File: config.mk
export PLATFORM = ihp-sg13g2
export DESIGN_NAME = cipher_block_sequencer
export DESIGN_NICKNAME = d
export VERILOG_FILES = /design/src/rtl/cipher_block_sequencer.sv
export SDC_FILE = /design/constraint.sdc
export NUM_CORES = 1
export LEC_CHECK = 0
export BUFFER_PORTS_ARGS = -buffer_cell sg13g2_buf_4
export CELL_PAD_IN_SITES_DETAIL_PLACEMENT = 2
export CELL_PAD_IN_SITES_GLOBAL_PLACEMENT = 2
export CORE_ASPECT_RATIO = 1.4
export CORE_MARGIN = 20
export CORE_UTILIZATION = 41
export DETAILED_ROUTE_END_ITERATION = 10
export GPL_TIMING_DRIVEN = 0
export PLACE_DENSITY_LB_ADDON = 0.1
export SLEW_MARGIN = 20
export SYNTH_ARGS = -nofsm -noshare
export SYNTH_HDL_FRONTEND = slang
export SYNTH_SLANG_ARGS = --single-unit
File: constraint.sdc
create_clock -name clk -period 4.2 [get_ports clk]
set_clock_uncertainty 0.15 [all_clocks]
set_input_delay 0.84 -clock clk [delete_from_list [all_inputs] [get_ports clk]]
set_output_delay 0.84 -clock clk [all_outputs]
set_load 0.1 [all_outputs]
File: src/rtl/cipher_block_sequencer.sv
// cipher_block_sequencer: gathers Rx bytes into a block, runs the cipher core, serialises the result to Tx
module cipher_block_sequencer #(
  parameter int BLOCK_BYTES  = 8,
  parameter int CORE_TIMEOUT = 255,
  localparam int W = 8 * BLOCK_BYTES
) (
  input  logic         clk,
  input  logic         n_reset,
  input  logic         key_ready_i,
  input  logic         is_encrypt_i,
  input  logic         rx_empty_i,
  input  logic [7:0]   rx_data_i,
  output logic         rx_deq_o,
  output logic         core_start_o,
  output logic         core_mode_o,
  output logic [W-1:0] core_block_in_o,
  input  logic         core_done_i,
  input  logic [W-1:0] core_block_out_i,
  input  logic         tx_full_i,
  output logic [7:0]   tx_data_o,
  output logic         tx_enq_o,
  input  logic         err_clr_i,
  output logic         busy_o,
  output logic         timeout_err_o,
  output logic [15:0]  block_count_o
);
  localparam int CW = $clog2(BLOCK_BYTES);
  localparam logic [CW-1:0] LAST = CW'(BLOCK_BYTES - 1);
  typedef enum logic [2:0] {IDLE, LOAD, ISSUE, WAIT, UNLOAD} state_t;
  state_t state_q, state_d;
  logic mode_q, mode_d, err_q, err_d;
  logic [CW-1:0] cnt_q, cnt_d;
  logic [W-1:0] blk_q, blk_d, out_q, out_d;
  logic [15:0] wcnt_q, wcnt_d, bc_q, bc_d;
  always_ff @(posedge clk or negedge n_reset) begin
    if (!n_reset) begin
      state_q <= IDLE;
      mode_q  <= 1'b0;
      err_q   <= 1'b0;
      cnt_q   <= '0;
      blk_q   <= '0;
      out_q   <= '0;
      wcnt_q  <= '0;
      bc_q    <= '0;
    end else begin
      state_q <= state_d;
      mode_q  <= mode_d;
      err_q   <= err_d;
      cnt_q   <= cnt_d;
      blk_q   <= blk_d;
      out_q   <= out_d;
      wcnt_q  <= wcnt_d;
      bc_q    <= bc_d;
    end
  end
  always_comb begin
    state_d  = state_q;
    mode_d   = mode_q;
    err_d    = err_clr_i ? 1'b0 : err_q;
    cnt_d    = cnt_q;
    blk_d    = blk_q;
    out_d    = out_q;
    wcnt_d   = wcnt_q;
    bc_d     = bc_q;
    rx_deq_o = 1'b0;
    tx_enq_o = 1'b0;
    case (state_q)
      IDLE: if (key_ready_i && !rx_empty_i) begin
        state_d = LOAD;
        mode_d  = is_encrypt_i;
        cnt_d   = '0;
      end
      LOAD: begin
        rx_deq_o = !rx_empty_i;
        if (!rx_empty_i) begin
          blk_d = {blk_q[W-9:0], rx_data_i};
          cnt_d = cnt_q + 1'b1;
          if (cnt_q == LAST) state_d = ISSUE;
        end
      end
      ISSUE: begin
        wcnt_d  = '0;
        state_d = WAIT;
      end
      WAIT: begin
        wcnt_d = wcnt_q + 16'd1;
        // a result arriving on the final allowed cycle still counts
        if (core_done_i) begin
          out_d   = core_block_out_i;
          cnt_d   = '0;
          state_d = UNLOAD;
        end else if (wcnt_d == 16'(CORE_TIMEOUT)) begin
          err_d   = 1'b1;
          blk_d   = '0;
          state_d = IDLE;
        end
      end
      UNLOAD: begin
        tx_enq_o = !tx_full_i;
        if (!tx_full_i) begin
          out_d = {out_q[W-9:0], 8'h00};
          cnt_d = cnt_q + 1'b1;
          if (cnt_q == LAST) begin
            bc_d    = bc_q + 16'd1;
            state_d = IDLE;
          end
        end
      end
      default: state_d = IDLE;
    endcase
  end
  assign core_start_o    = state_q == ISSUE;
  assign core_mode_o     = mode_q;
  assign core_block_in_o = blk_q;
  assign tx_data_o       = out_q[W-1:W-8];
  assign busy_o          = state_q != IDLE;
  assign timeout_err_o   = err_q;
  assign block_count_o   = bc_q;
endmodule

==> impl_metrics.toml, run 1 <==
[worst_setup_path]
crit_fanout = 8
crit_path_cell_trace = "buf_4 -> buf_1 -> nand2b_1 -> buf_1 -> buf_1 -> nor2_1 -> buf_4"
critPathMostFrequentCell = "buf_1"
worstSetupPathType = "register to output port"
cp-end-kind = "output port"
cp_num_buf_inv = 5
slowest_stage = "buf_4"
worstPathArrival_ns = 1.59
critPathLaunchType = "register"
critPathTopFamily = "buffers and inverters"
required_ns = 3.21
cp_slowest_stage_delay_ns = 0.22

[yosys]
syn_area_per_cell_um2 = 19.8
ys_seq_elements = 168
synthCells = 741
yosys_warnings = 1
syn_area_mm2 = 0.0146
ys_types = 33
synth_nets = 821
ys_seq_area_frac = 0.562

[timing]
setup_violations = 0
tightestPinTransition_ns = 0.341
grt_setup_unrepaired = "false"
slew_headroom = 0.864
drv_fanout = 1
hold_ws_ns = 0.140
setup_tns_ns = 0
slew_viol_final = 0
period_needed_ns = 2.58
finalHoldViolCount = 0
finalCritPeriodShare = 0.615
fmax_mhz = 387

[clock_network]
clk_pin_slew_ns = 0.03
numCtsBuffers = 49
cts-root-buf = "buf_8"
htreeDepth = 5
cts_setup_buffers = 0
clk_path_buf_depth = 3
clk_latency_ns = 0.37
clock_sinks = 168
cts_tree = "built"
cts_hold_repair.buffers = 0
ctsResizeCount = 0

[floorplanning]
dieArea_mm2 = 0.0526
initial_core_util = 0.419
num_rows = 58
dieWidth_um = 200
io_pins = 174
placeableCoreArea_mm2 = 0.0349
die_y_um = 264
taps = 0

[power_and_ir_drop]
peakVddDrop_v = 0.00551
p_leak_nw = 1120
power_density_mw_per_mm2 = 375

[global_route]
antenna_found_initial = 0
grt_start_max_net_pins = 17
grt_pass1_vias = 7048
grt-ovfl-total = 0
grt_pass1_wl_mm = 55.2
grt_use_total = 0.0931

[placed_design]
portBuffers = 173
place_inst = 987
placed_area_mm2 = 0.0177
place_congestion = 0.527
dp_hpwl_mm = 28.7

[detailed_routing]
drt_iter0_drc = 256
dr.pass1.iters = 4
drc = 0
wirelength_mm = 36.2
wl_per_cell_um = 34.7
vias_per_cell = 6.02
postRouteAntennaNets = 0
routed-via-count = 6286

[finish]
regArea_mm2 = 0.00823
final_nets = 1118
final_common_cell = "buf_4"
antennaDiodeCount = 0
n_fill_cell = 2048
layout_common_cells = "buf_4 (179), dfrbpq_1 (168), nor2_1 (144)"
final_cell_area_mm2 = 0.0192
syn_to_final_growth_pct = 31.3
drive_gt1_frac = 0.252
multiInputGateArea_mm2 = 0.00543
instances_no_fill = 1044

[job]
drv_cap = 0

[hold_path]
min_path_type = "register to register"

[outcome]
status = "complete, but fails checks"
violations = "max-fanout violations"
[worst reg2reg max path: stages, from the launching register on]
cell	delay, ns
dfrbpq_1	0.19
buf_4	0.10
buf_1	0.16
inv_1	0.17
nor3_1	0.21
or2_1	0.12
buf_2	0.08
buf_8	0.08
buf_1	0.27
buf_8	0.16
buf_1	0.23
mux2_1	0.22
[report_power, final]
group / total [mW] / internal [mW] / switching (mW)
Clock: 1.67 / 1.14 / 0.538
Combinational: 2.34 / 0.756 / 1.58
Sequential: 3.21 / 2.93 / 0.278
Total: 7.22 / 4.82 / 2.40
[cell usage after synthesis (all sizes together)]
library cell	n	area [µm²]
a21oi	5	45.4
nor2b	3	30.8
nor4	5	65.3
nor3	73	677
and2	7	63.5
nand4	10	109
nand2	17	123
inv	30	165
or3	4	50.8
o21ai	13	118
xnor2	13	189
nand3	11	99.8
and3	4	50.8
dfrbpq	168	8230
nand3b	2	25.4
and4	2	29.0
or2	2	18.1
buf	64	820
a22oi	20	217
nand2b	9	81.6
nor2	146	1070
xor2	3	43.5
a21o	7	88.9
mux2	123	2230
[stage by stage]
step / setup slack [ns] / util / total power, mW
final: 1.62 / 0.550 / 7.22
after global routing: 1.47 / 0.550 / 7.49
after CTS: 1.59 / 0.550 / 7.27
after detailed placement: 1.61 / 0.506 / 5.58
after global placement: 1.54 / 0.491 / 5.43
after floorplan: 1.72 / - / 4.78
[worst paths after layout]
kind                       slack (ns)  depth (start not counted)                   to         startpoint
hold reg to reg                  0.14                          1    block_count_o[15]  block_count_o[15]
min in group asynchronous        0.86                          3  core_block_in_o[25]            n_reset
max in group asynchronous        2.28                          6    block_count_o[14]            n_reset
setup / recovery                 1.62                          7         core_start_o         state_q[2]
hold / removal                   0.14                          1    block_count_o[15]  block_count_o[15]
setup reg to reg                 1.94                         11            out_q[35]         state_q[0]
[per-layer routing]
metal,GRT usage,vias up,routed length (µm)
Metal4,0,0,194
Metal2,0.254,2983,21600
Metal3,0.131,36,14400
Metal1,-,3267,-
Metal5,0,-,0
[registers in the layout (all words and copies together), names as in the netlist]
| register | flops |
|---|---|
| core_block_in_o | 64 |
| out_q | 64 |
| block_count_o | 16 |
| wcnt_q | 16 |
| cnt_q | 3 |
| state_q | 3 |
| core_mode_o | 1 |
| timeout_err_o | 1 |
[final cells by class]
type,count,share of cell area
Buffer,64,0.0426
Clock buffer,49,0.0782
Clock inverter,8,0.00226
Inverter,30,0.00859
Multi-Input combinational cell,479,0.282
Sequential cell,168,0.428
Timing Repair Buffer,246,0.158
[cell families after synthesis]
| kind of cell | synth area share |
|---|---|
| compound gates | 0.0320 |
| xor+xnor | 0.0159 |
| buf+inv | 0.0673 |
| flops | 0.562 |
| mux | 0.152 |
| simple gates | 0.170 |
Note: power is estimated with default switching activity, not from simulation.
==> inputs of run 2 (changes only) <==
- CORE_UTILIZATION: 41 -> 38
- clock period: 4.2 -> 2.6 ns (I/O delays scaled with it)
==> run 2 against run 1 <==
The flow still finishes with violations (max-fanout violations). Combinational power increased by 62%. Via count about the same. Core utilization decreased by 3.9 points. Largest cell class unchanged.
==> impl_metrics.toml, run 2 (same netlist as run 1, synthesis figures left out) <==
[clock_network]
cts_setup_buffers = 0
cts_hold_repair.buffers = 0
clk_path_buf_depth = 3
clk_latency_ns = 0.37
cts_tree = "built"
clk_pin_slew_ns = 0.03
htreeDepth = 5
clock_sinks = 168
numCtsBuffers = 49
cts-root-buf = "buf_8"
ctsResizeCount = 0

[detailed_routing]
drt_iter0_drc = 312
wl_metal2_mm = 21.1
routed-via-count = 6280
wl_metal3_mm = 14.8
dr.pass1.iters = 4
wirelength_mm = 36.2
metal4_length_um = 344
wl_per_cell_um = 34.7
drc = 0
postRouteAntennaNets = 0
vias_per_cell = 6.02

[finish]
antennaDiodeCount = 0
syn_to_final_growth_pct = 31.3
final_cell_area_mm2 = 0.0192
drive_gt1_frac = 0.252
final_common_cell = "buf_4"
final_nets = 1117
layout_common_cells = "buf_4 (179), dfrbpq_1 (168), nor2_1 (144)"

[worst_setup_path]
critPathLaunchType = "register"
required_ns = 2.70
r2r-start = "state_q[0]"
crit_fanout = 8
worstPathArrival_ns = 2.38
cp-end-kind = "register"
timing.rr.end = "out_q[54]"
ff2ff_path_depth = 11
reg2reg_setup_slack_ns = 0.32
worstSetupPathType = "register to register"

[global_route]
grt_pass1_vias = 7112
grt_use_total = 0.0878
grt_pass1_wl_mm = 55.0
antenna_found_initial = 0
grt_start_max_net_pins = 17
grt-ovfl-total = 0

[floorplanning]
dieWidth_um = 206
placeableCoreArea_mm2 = 0.0376
initial_core_util = 0.390
die_y_um = 272
dieArea_mm2 = 0.0561
io_pins = 174
taps = 0
num_rows = 60

[outcome]
status = "complete, but fails checks"
violations = "max-fanout violations"

[timing]
fmax_mhz = 438
grt_setup_unrepaired = "false"
finalCritPeriodShare = 0.877
setup_tns_ns = 0
finalHoldViolCount = 0
slew_viol_final = 0
drv_fanout = 1
setup_violations = 0
slew_headroom = 0.865
tightestPinTransition_ns = 0.339
period_needed_ns = 2.28

[power_and_ir_drop]
power.share.combinational = 0.325
peakVddDrop_v = 0.0131
p_sw_mw = 3.86
swShare = 0.332
power_density_mw_per_mm2 = 606
p_leak_nw = 1280
seq_power_share = 0.444
p_int_mw = 7.78
clockPowerShare = 0.232

[hold_path]
hold_end = "block_count_o[15]"
whs_path_depth = 1
min-delay-start = "block_count_o[15]"
min_path_type = "register to register"

[placed_design]
placed_area_mm2 = 0.0177
dp_hpwl_mm = 28.7
portBuffers = 173
place_congestion = 0.528

[job]
drv_cap = 0
-- run 2: cell count changes in the layout (fill, tap and decap cells not counted), sizes merged --
cell,previous run,this run
buf,359,358
-- run 2: power groups by stage --
stage | logic [mW] | registers (mW) | clock network [mW]
2_1_floorplan | 1.25 | 6.47 | 0
3_3_place_gp | 3.62 | 5.17 | 0
3_5_place_dp | 3.80 | 5.20 | 0
4_1_cts | 3.83 | 5.18 | 2.73
5_1_grt | 4.00 | 5.25 | 2.84
6_report | 3.78 | 5.17 | 2.70
-- run 2: routing by layer --
| layer | track usage | share of wire |
|---|---|---|
| Metal4 | 0.00112 | 0.0095 |
| Metal2 | 0.237 | 0.58 |
| Metal3 | 0.126 | 0.41 |
| Metal5 | 0 | 0 |
-- run 2: through the flow --
stage	total power, mW	utilization	worst slack (ns)	instances	hold WS, ns
5_1_grt	12.1	0.512	0.130	1043	0.159
3_5_place_dp	9.00	0.471	0.275	986	0.134
3_3_place_gp	8.79	0.457	0.506	914	0.124
2_1_floorplan	7.72	-	0.761	741	0.127
6_report	11.6	0.512	0.319	1043	0.139
4_1_cts	11.7	0.512	0.253	1043	0.143
-- run 2: worst max-delay path, stage by stage (launching register included) --
cell and delay, ns:
dfrbpq_1 0.19, buf_4 0.11, buf_1 0.17, inv_1 0.19, nor3_1 0.22, or2_1 0.12, buf_2 0.08, buf_8 0.07
buf_1 0.26, buf_8 0.16, buf_1 0.22, mux2_1 0.22
-- run 2: how the worst max path moves through the flow --
| stage | depth (start not counted) | to | startpoint |
|---|---|---|---|
| after detailed placement | 11 | out_q[54] | state_q[0] |
| after floorplan | 4 | rx_deq_o | rx_empty_i |
| after global routing | 11 | out_q[59] | state_q[0] |
| after CTS | 8 | rx_deq_o | state_q[0] |
| final | 11 | out_q[54] | state_q[0] |
| after global placement | 1 | out_q[57] | n_reset |
-- run 2: area by class of cell --
class | instances | area (µm²)
sequential | 168 | 8230
inverter | 30 | 165
buffer | 64 | 820
multi-input combinational | 479 | 5430
clock buffer | 49 | 1500
clock inverter | 8 | 43.5
timing repair buffer | 245 | 3030
fill | 2265 | 18300
==> inputs of run 3 (changes only) <==
- CAP_MARGIN: unset -> 10
- CORE_UTILIZATION: 38 -> 34
- clock period: 2.6 -> 1.9 ns (I/O delays scaled with it)
==> run 3 against run 2 <==
The flow still finishes with violations (max-fanout violations). Cell area grew 0.93%. Cell count up 0.19%. Flip-flop and latch count did not move. Critical path depth fell by 4. Register-to-register slack worse by 0.23 ns. Routed wire length is 0.17% lower. Total power increased by 37%. Worst setup slack lost 0.23 ns. Die area rose by 9.7%. Worst hold slack lost 0.11 ns.
==> impl_metrics.toml, run 3 (same netlist as run 1, synthesis figures left out) <==
[worst_setup_path]
cp_slowest_stage_delay_ns = 0.17
critPathLaunchType = "register"
cp-end-kind = "output port"
required_ns = 1.37
critPathTopFamily = "buffers and inverters"
crit_fanout = 8
worstPathArrival_ns = 1.28
cp_num_buf_inv = 5
worstSetupPathType = "register to output port"
crit_path_cell_trace = "buf_4 -> buf_2 -> nand2b_2 -> buf_2 -> buf_8 -> nor2_2 -> buf_8"
startpoint = "state_q[2]"
reg2reg_setup_slack_ns = 0.09
r2r-start = "state_q[0]"
slowest_stage = "dfrbpq_1"

[clock_network]
htreeDepth = 5
clk_latency_ns = 0.38
cts-root-buf = "buf_8"
cts_tree = "built"
clk_path_buf_depth = 3
numCtsBuffers = 49
cts_hold_repair.buffers = 0
clock_sinks = 168
clk_pin_slew_ns = 0.03

[finish]
layout_common_cells = "buf_4 (179), dfrbpq_1 (166), nor2_1 (143)"
final_core_util = 0.458
antennaDiodeCount = 0
final_nets = 1119
final_common_cell = "buf_4"
syn_to_final_growth_pct = 32.5
instances_no_fill = 1045
drive_gt1_frac = 0.278

[floorplanning]
taps = 0
die_y_um = 286
dieArea_mm2 = 0.0615
dieWidth_um = 215
num_rows = 64
placeableCoreArea_mm2 = 0.0424
io_pins = 174
initial_core_util = 0.345

[outcome]
violations = "max-fanout violations"
status = "complete, but fails checks"

[timing]
finalHoldViolCount = 0
setup_tns_ns = 0
slew_viol_final = 0
finalCritPeriodShare = 0.954
drv_fanout = 1
setup_violations = 0
period_needed_ns = 1.81
slew_headroom = 0.860
hold_ws_ns = 0.0324
tightestPinTransition_ns = 0.351
grt_setup_unrepaired = "true"
fmax_mhz = 552

[power_and_ir_drop]
p_leak_nw = 1580
peakVddDrop_v = 0.0222
power_mw = 16.0
power_density_mw_per_mm2 = 825

[placed_design]
dp_hpwl_mm = 28.8
place_congestion = 0.514
place_inst = 985
portBuffers = 173

[global_route]
grt-ovfl-total = 0
antenna_found_initial = 0
grt_pass1_wl_mm = 54.6
grt_start_max_net_pins = 17
grt_use_total = 0.0791
grt_pass1_vias = 7094

[detailed_routing]
postRouteAntennaNets = 0
vias_per_cell = 6.02
drc = 0
routed-via-count = 6292
drt_iter0_drc = 294
wirelength_mm = 36.1
wl_per_cell_um = 34.6
dr.pass1.iters = 4

[hold_path]
min_path_type = "primary input to register"
min-delay-start = "rx_data_i[1]"

[job]
drv_cap = 0
[run 3: cell types whose count changed in the layout (fill, tap and decap cells not counted), moves of 2 or more]
cell      previous run  this run
dfrbpq_1           168       166
buf_1              102        82
dfrbpq_2             0         2
buf_8               46        51
buf_2               13        29
[run 3: layer usage]
metal	vias to the layer above	track usage	wire length, µm
Metal5	-	0	0
Metal3	57	0.119	15400
Metal4	0	0	291
Metal1	3246	-	-
Metal2	2989	0.206	20500
[run 3: area by class of cell]
| type | count | area [µm²] |
|---|---|---|
| multi-input combinational | 479 | 5440 |
| buffer | 63 | 831 |
| clock inverter | 8 | 43.5 |
| fill | 2594 | 23000 |
| clock buffer | 49 | 1500 |
| timing repair buffer | 248 | 3190 |
| sequential | 168 | 8230 |
| inverter | 30 | 167 |
[run 3: stage by stage]
stage               setup WS [ns]  area [µm²]
finish                     0.0870       19400
global route              -0.0179       19400
CTS                       0.00871       19300
detailed placement         -0.387       17700
global placement          -0.0496       17200
floorplan                   0.238       14600
[run 3: worst register-to-register path, stage delays in order (launching register included)]
cell	delay, ns
dfrbpq_1	0.20
buf_4	0.12
buf_8	0.09
inv_1	0.11
nor3_1	0.17
or2_1	0.11
buf_2	0.08
buf_8	0.08
buf_4	0.14
buf_8	0.10
buf_2	0.15
mux2_1	0.20
[run 3: worst paths after layout]
path                                       end  cells after the start
hold / removal              core_block_in_o[1]                      3
max in group asynchronous  core_block_in_o[54]                      5
hold reg to reg              block_count_o[12]                      1
setup / recovery                  core_start_o                      7
min in group asynchronous            out_q[61]                      2
setup reg to reg                     out_q[53]                     11
[run 3: where the power goes]
part | internal (mW) | switching (mW)
logic | 1.74 | 3.49
registers | 6.48 | 0.599
clock network | 2.51 | 1.18
[run 3: timing repair]
action | in CTS | in global routing
gates resized for setup | 28 | 13
cloned | 0 | 0
pin swaps | 1 | 2
setup buffers | 1 | 3
setup endpoints to repair | 99 | 67
